**src/rtl/sc_et_controller.sv**
```systemverilog
`default_nettype none
// ============================================================================
// Module   : sc_et_controller
// Brief    : Sequencer for one stochastic-computing evaluation: seeds/steps an
//            LFSR SNG bank, counts output 1s, optional progressive early stop.
// Revision : 1.0 - initial release
// ============================================================================
module sc_et_controller #(
    parameter int WIDTH       = 8,
    parameter int NUM_INPUTS  = 8,
    parameter int ET_MIN_LOG2 = 4,
    parameter int ET_TOL      = 2
) (
    input  logic                        clk,
    input  logic                        rst_n,
    input  logic                        start_valid,
    output logic                        start_ready,
    input  logic [NUM_INPUTS*WIDTH-1:0] start_bxs,
    input  logic                        et_en,
    input  logic                        abort,
    output logic                        sng_load,
    output logic                        sng_en,
    output logic [NUM_INPUTS*WIDTH-1:0] sng_bxs,
    input  logic                        sc_bit,
    output logic                        busy,
    output logic                        res_valid,
    input  logic                        res_ready,
    output logic [WIDTH-1:0]            result,
    output logic [WIDTH-1:0]            res_len,
    output logic                        res_early
);

    typedef enum logic [1:0] {
        S_IDLE = 2'd0,
        S_SEED = 2'd1,
        S_RUN  = 2'd2,
        S_DONE = 2'd3
    } state_t;

    localparam logic [WIDTH-1:0] c_one = WIDTH'(1);
    localparam logic [WIDTH-1:0] c_tol = WIDTH'(ET_TOL);

    state_t           r_state;
    logic             r_et_en;
    logic [WIDTH-1:0] r_cyc_cnt;
    logic [WIDTH-1:0] r_ones_cnt;
    logic [WIDTH-1:0] r_prev_est;

    logic [WIDTH-1:0] w_n;
    logic [WIDTH-1:0] w_ones_n;
    logic [WIDTH:0]   w_shifted;
    logic [WIDTH-1:0] w_est;
    logic [WIDTH-1:0] w_diff;
    logic             w_ckpt;
    logic             w_first;
    logic             w_early;
    logic             w_full;

    assign w_n      = r_cyc_cnt + c_one;
    assign w_ones_n = r_ones_cnt + {{(WIDTH-1){1'b0}}, sc_bit};

    // Checkpoints sit at n = 2^k; the extra bit catches ones_n = 2^k, which saturates.
    always_comb begin
        w_ckpt    = 1'b0;
        w_first   = 1'b0;
        w_shifted = '0;
        for (int k = ET_MIN_LOG2; k <= WIDTH - 1; k++) begin
            if (w_n == (c_one << k)) begin
                w_ckpt    = 1'b1;
                w_first   = (k == ET_MIN_LOG2);
                w_shifted = {1'b0, w_ones_n} << (WIDTH - k);
            end
        end
    end

    assign w_est   = w_shifted[WIDTH] ? {WIDTH{1'b1}} : w_shifted[WIDTH-1:0];
    assign w_diff  = (w_est >= r_prev_est) ? (w_est - r_prev_est) : (r_prev_est - w_est);
    assign w_early = r_et_en & w_ckpt & ~w_first & (w_diff <= c_tol);
    assign w_full  = (w_n == {WIDTH{1'b1}});

    assign start_ready = (r_state == S_IDLE);
    assign sng_load    = (r_state == S_SEED);
    assign sng_en      = (r_state == S_RUN);
    assign busy        = (r_state == S_SEED) || (r_state == S_RUN);
    assign res_valid   = (r_state == S_DONE);

    always_ff @(posedge clk or negedge rst_n) begin
        if (!rst_n) begin
            r_state    <= S_IDLE;
            r_et_en    <= 1'b0;
            r_cyc_cnt  <= '0;
            r_ones_cnt <= '0;
            r_prev_est <= '0;
            sng_bxs    <= '0;
            result     <= '0;
            res_len    <= '0;
            res_early  <= 1'b0;
        end else begin
            case (r_state)
                S_IDLE: begin
                    if (start_valid) begin
                        sng_bxs <= start_bxs;
                        r_et_en <= et_en;
                        r_state <= S_SEED;
                    end
                end
                S_SEED: begin
                    r_cyc_cnt  <= '0;
                    r_ones_cnt <= '0;
                    r_prev_est <= '0;
                    r_state    <= abort ? S_IDLE : S_RUN;
                end
                S_RUN: begin
                    if (abort) begin
                        r_state <= S_IDLE;
                    end else begin
                        r_cyc_cnt  <= w_n;
                        r_ones_cnt <= w_ones_n;
                        if (r_et_en && w_ckpt) begin
                            r_prev_est <= w_est;
                        end
                        if (w_early) begin
                            result    <= w_est;
                            res_len   <= w_n;
                            res_early <= 1'b1;
                            r_state   <= S_DONE;
                        end else if (w_full) begin
                            result    <= w_ones_n;
                            res_len   <= w_n;
                            res_early <= 1'b0;
                            r_state   <= S_DONE;
                        end
                    end
                end
                S_DONE: begin
                    if (res_ready) begin
                        r_state <= S_IDLE;
                    end
                end
                default: r_state <= S_IDLE;
            endcase
        end
    end

endmodule
`default_nettype wire

```
**config.mk**
```make
export PLATFORM = ihp-sg13g2
export DESIGN_NAME = sc_et_controller
export DESIGN_NICKNAME = d
export VERILOG_FILES = /design/src/rtl/sc_et_controller.sv
export SDC_FILE = /design/constraint.sdc
export NUM_CORES = 1
export LEC_CHECK = 0
export BUFFER_PORTS_ARGS = -buffer_cell sg13g2_buf_2
export CAP_MARGIN = 20
export CORE_MARGIN = 30
export CORE_UTILIZATION = 60
export DETAILED_ROUTE_END_ITERATION = 8
export GPL_TIMING_DRIVEN = 0
export PLACE_DENSITY = 0.86
export SYNTH_ARGS = -nofsm -noshare
export SYNTH_HDL_FRONTEND = slang
export SYNTH_SLANG_ARGS = --single-unit
export TNS_END_PERCENT = 50
```
**constraint.sdc**
```tcl
create_clock -name clk -period 5.3 [get_ports clk]
set_clock_uncertainty 0.15 [all_clocks]
set_input_delay 1.06 -clock clk [delete_from_list [all_inputs] [get_ports clk]]
set_output_delay 1.06 -clock clk [all_outputs]
set_load 0.01 [all_outputs]
```
Yosys cells after proc, flatten, opt, wreduce, memory -nomap -nowiden
Index checks and enable logic that the tools add are counted.
W data, S select, Z words.
Storage, ports and cells
  register bits after elaboration: 108
  bits of input ports: 71
  output and inout port bits: 86
  logic and storage cells: 76
Cells by class
  add/subtract/negate cells: 4
  $lt $le $gt $ge: 2
  equality and inequality tests: 13
  muxes and demuxes: 33
  bitwise gates (word level): 5
  reductions and logical operators: 10
Operators with widths (count)
  $mux W8: 10
  $pmux W8 S2: 3
  $mux W9: 4
  $eq A8 B8 Y1 const B: 2
  $sub A8 B8 Y8: 2
  $mux W2: 6
  $mux W1: 9
  $reduce_and A3 Y1: 3
  $add A8 B1 Y8: 1
  $add A8 B1 Y8 const B: 1
  $eq A8 B5 Y1 const B: 1
  $eq A8 B6 Y1 const B: 1
  $eq A8 B7 Y1 const B: 1
  $ge A8 B8 Y1: 1
  $le A8 B2 Y1 const B: 1
  $pmux W2 S4: 1
  $eq A2 B2 Y1 const B: 2
  $ne A2 B1 Y1 const B: 2
  $ne A2 B2 Y1 const B: 2
  $ne A4 B2 Y1 const B: 1
  $reduce_and A2 Y1: 2
  $reduce_bool A2 Y1: 2
  $and A1 B1 Y1: 3
  $eq A2 B1 Y1 const B: 1
  4 further kinds: 5

Longest topological paths before layout
  depth after elaboration: 14
  gate-level depth with buffers: 20

Worst setup path before layout
OpenSTA, ideal clock, no wires.
  path type: input-to-reg
  start point: in sc_bit
  end point: reg res_len[5]
  library setup time: 118 ps
  data arrival time: 3233 ps
  data required time: 5032 ps
  slack: 1799 ps
  cell stages on the path: 17
  path through: and4_1 > buf_4 > and2_1 > buf_4 > mux2_1 > a221oi_1 > buf_2 > buf_2 > nand3_1 > and3_1 > or3_1 > a221oi_1 > nand4_1 > buf_4 > nor2b_1 > buf_8 > mux2_1
Between the ends
  word-level cells in the longest chain between the ends: 12
RTL lines
  start: declaration: line 24  | input logic sc_bit,
  $add A8 B1 Y8 (*): line 60  | assign w_ones_n = r_ones_cnt + {{(WIDTH-1){1'b0}}, sc_bit};
  $mux W9 (3 in a row): line 68  | if (w_n == (c_one << k)) begin
  $mux W9 (*): line 68
  $mux W8 (*): line 76  | assign w_est = w_shifted[WIDTH] ? {WIDTH{1'b1}} : w_shifted[WIDTH-1:0];
  $sub A8 B8 Y8 or $ge A8 B8 Y1 (tied branches): line 77  | assign w_diff = (w_est >= r_prev_est) ? (w_est - r_prev_est) : (r_prev_est - w_est);
  $mux W8 (*): line 77
  $le A8 B2 Y1 (*): line 78  | assign w_early = r_et_en & w_ckpt & ~w_first & (w_diff <= c_tol);
  $and A1 B1 Y1 (*): line 78
  $reduce_bool A2 Y1 (no source line)
  $reduce_and A3 Y1 (no source line)
  end signal: assignment: line 124  | res_len <= w_n;
  end signal: assignment: line 129  | res_len <= w_n;
  end: declaration: line 29  | output logic [WIDTH-1:0] res_len,
Mark *: on every way between the ends. The rest lies on a longest branch, timed or not.
A chain may end at the register's enable or synchronous reset.

Worst setup path in the final report
Same ends and word-level chain as after synthesis.

==> impl_metrics.ini <==
[run_status]
outcome = complete, but fails checks
violations = fanout limit

[logic_synthesis]
synth.area.top_cells = dfrbpq_1, mux2_1, o21ai_1
ys_seq_elements = 108
synth.cells.most_frequent = dfrbpq_1, mux2_1, o21ai_1
synth.largest_area_cell = dfrbpq_1
yosysMostFrequentCell = dfrbpq_1
syn_nets = 724
synth_compound_area_share_pct = 13.54
synth_comb_area_leader = simple AND/OR/NAND/NOR gates
yosys_warnings = 1
avgSynthCellArea_um2 = 17.29
synth_area_um2 = 11290
ys_seq_area_share_pct = 46.86
synth-main-ff-cell = dfrbpq_1
synth_cells = 653
yosys.area.top_type_share_pct = 46.86
synthSimpleGateAreaFrac_pct = 17.08
synth.area.mux_share_pct = 12.53
synthXorXnorAreaFrac_pct = 2.828
synthDistinctLibCells = 34

[sta]
slew_violations = 0
finalHoldViolCount = 0
period_share_pct = 82.38
setup_tns_ps = 0
rsz0062_at_grt = no
relSlewSlack_pct = 82.43
fmax_mhz = 229.0
tightest_slew_ps = 440.7
final.min_clock_period_ps = 4366
drv_fanout = 1
fin_ws_ps = 934.1
setup_viol = 0

[die]
die-area_um2 = 38880
taps = 0
ios = 157
core_region_area_um2 = 18620
rows = 36
die_w_um = 197.2
initial_utilization_pct = 60.65
die_h_um = 197.2

[pwr]
internal_power_w = 0.002081
sw_frac_of_total_pct = 24.54
irDropWorstVdd_mv = 2.094
p_clk_share_pct = 15.3
p_comb_share_pct = 28.0
p_seq_share_pct = 56.8
power_density_nw_per_um2 = 203.8
netSwitchingPower_w = 0.0006769
power_leakage_nw = 426.3

[placement]
port_buffers = 156
place_congestion = 0.6253
dp_hpwl_um = 24360
pre_cts_slack_ps = 630.9

[finish]
n_antenna_cell = 0
area_growth_pct = 19.86
nNetsFinal = 956
drive_gt1_share_pct = 23.34
n_fill_cell = 770

[critical_path]
critPathSlowestCell = nand4_1
crit_arrival_ps = 4440
path_cells = buf_2 -> buf_8 -> nand4_1 -> o21ai_1 -> a21oi_1 -> a221oi_1 -> buf_2 -> buf_1 -> buf_2 -> buf_1 -> buf_2 -> buf_1 -> a221oi_1 -> nand2_1 -> nand4_1 -> a221oi_1 -> nand4_1 -> buf_4 -> nor2b_1 -> buf_8 -> buf_1 -> mux2_1
r2r_end = res_len[5]$_DFFE_PN0P_
worstRegToRegCells = 22
r2r_start = r_ones_cnt[1]$_DFFE_PN0P_
crit_type = in -> reg
worstPathRequired_ps = 5370
r2r_slack_ps = 1290
critical-path-max-stage-delay_ps = 250
crit_family = buffers and inverters
cp_max_fo = 8
start_kind = input port
end_kind = flip-flop
path_buf_inv = 11

[global_routing]
grt_pass1_wl_um = 44190
grt_pass1_vias = 5847
grt_usage_pct = 10.23
antenna_found_initial = 0
grt-ovfl-total = 0
grt_max_degree = 17

[routing]
drc = 0
post_drt_wl_per_cell_um = 34.37
dr.pass1.iters = 5
vias = 6108
drtIter0Drc = 564
antenna_left = 0
finalWirelength_um = 30490
drt-vias-per-instance = 6.886

[clocking]
cts_root_buf = buf_4
clk_latency_ps = 340
cts_resized = 0
cts_max_path_buffers = 2
clk_pin_slew_ps = 40
post-cts-setup-buffers = 0
clock-sinks = 108
cts_tree = done
numCtsBuffers = 17
cts_hold_buf = 0
h-tree-depth = 4

[min_path]
min_path_cells = 2
holdCritStartpoint = r_ones_cnt[7]$_DFFE_PN0P_
hold-path-endpoint = r_ones_cnt[7]$_DFFE_PN0P_
hold_class = reg -> reg

[flow_run]
cap_viol_max_count = 0
cell type report:
type / count / area [µm²] / area share (%)
Inverter: 24 / 130.6 / 0.9653
Clock buffer: 17 / 391.9 / 2.896
Timing Repair Buffer: 213 / 1829 / 13.51
Multi-Input combinational cell: 459 / 5193 / 38.37
Buffer: 62 / 676.8 / 5.001
Sequential cell: 108 / 5291 / 39.09
Clock inverter: 4 / 21.77 / 0.1609
placed cells by master, fill, tap and decap left out, types with 5 or more instances in the layout:
cell type  netlist  routed
buf_8            9      25
a21o_1          25      25
xor2_1           7       7
xnor2_1         15      15
a22oi_1          9       9
a221oi_1        16      16
nor3_1          11      11
nand3b_1         7       7
or2_1            9       9
and2_1          14      14
nand2b_1        18      18
mux2_1          78      78
nor2_1          30      30
a21oi_1         24      24
and3_1           7       7
nand3_1         31      31
o21ai_1         70      70
nand2_1         52      52
buf_1           36      93
nand4_1         10      10
buf_2            8     164
inv_1           24      28
buf_4            9      10
or3_1            5       5
dfrbpq_1       108     108
worst max path at each step:
stage,start,end,cells past startpoint
detailed placement,sc_bit,res_len[5]$_DFFE_PN0P_,23
CTS,sc_bit,res_len[5]$_DFFE_PN0P_,23
floorplan,sc_bit,res_len[5]$_DFFE_PN0P_,17
finish,sc_bit,res_len[5]$_DFFE_PN0P_,22
global placement,sc_bit,res_len[5]$_DFFE_PN0P_,18
global route,sc_bit,res_len[5]$_DFFE_PN0P_,22
logic make-up after synthesis:
logic type	count (synthesis)
buf+inv	86
simple gates	213
compound gates	146
xor+xnor	22
mux	78
flops	108
sequential cells by signal (all words and copies together) (netlist names):
signal and flops:
r_ones_cnt 8, res_len 8, sng_bxs 64, r_prev_est 8
r_state 2, r_cyc_cnt 8, result 8, r_et_en 1
res_early 1
through the flow:
stage                     power, W  cell area [µm²]  util [%]  std cells  hold WS [ps]
after floorplan           0.001939            11290         -        653         116.5
after global placement    0.002263            12710     68.26        809         130.5
after detailed placement  0.002323            13120     70.48        866         138.1
after CTS                 0.002755            13530     72.70        887         149.5
after global routing      0.002851            13530     72.70        887         164.2
final                     0.002758            13530     72.70        887         148.9
worst reg2reg max path, stage delays in order (launching register included):
cell and delay, ps:
dfrbpq_1 200, buf_8 80, buf_1 150, nand4_1 320, o21ai_1 230, a21oi_1 150, a221oi_1 230, buf_2 160
buf_1 190, buf_2 150, buf_1 180, buf_2 140, buf_1 200, a221oi_1 130, nand2_1 70, nand4_1 130
a221oi_1 200, nand4_1 170, buf_4 130, nor2b_1 90, buf_8 90, buf_1 170, mux2_1 180
routing by layer:
metal	wire length (µm)	vias to the layer above	global-route usage, %
Metal5	44	-	0
Metal1	-	2841	-
Metal3	13170	365	15.68
Metal2	15070	2895	26.03
Metal4	2204	7	0.3976
power by group through the flow:
stage | clock network, W | logic, W | registers, W
CTS | 0.000423 | 0.000768 | 0.00157
floorplan | 0 | 0.000345 | 0.00159
global placement | 0 | 0.000706 | 0.00156
finish | 0.000421 | 0.000772 | 0.00157
global route | 0.000450 | 0.000819 | 0.00158
detailed placement | 0 | 0.000761 | 0.00156
No activity file was read; power rests on OpenSTA's default activity.
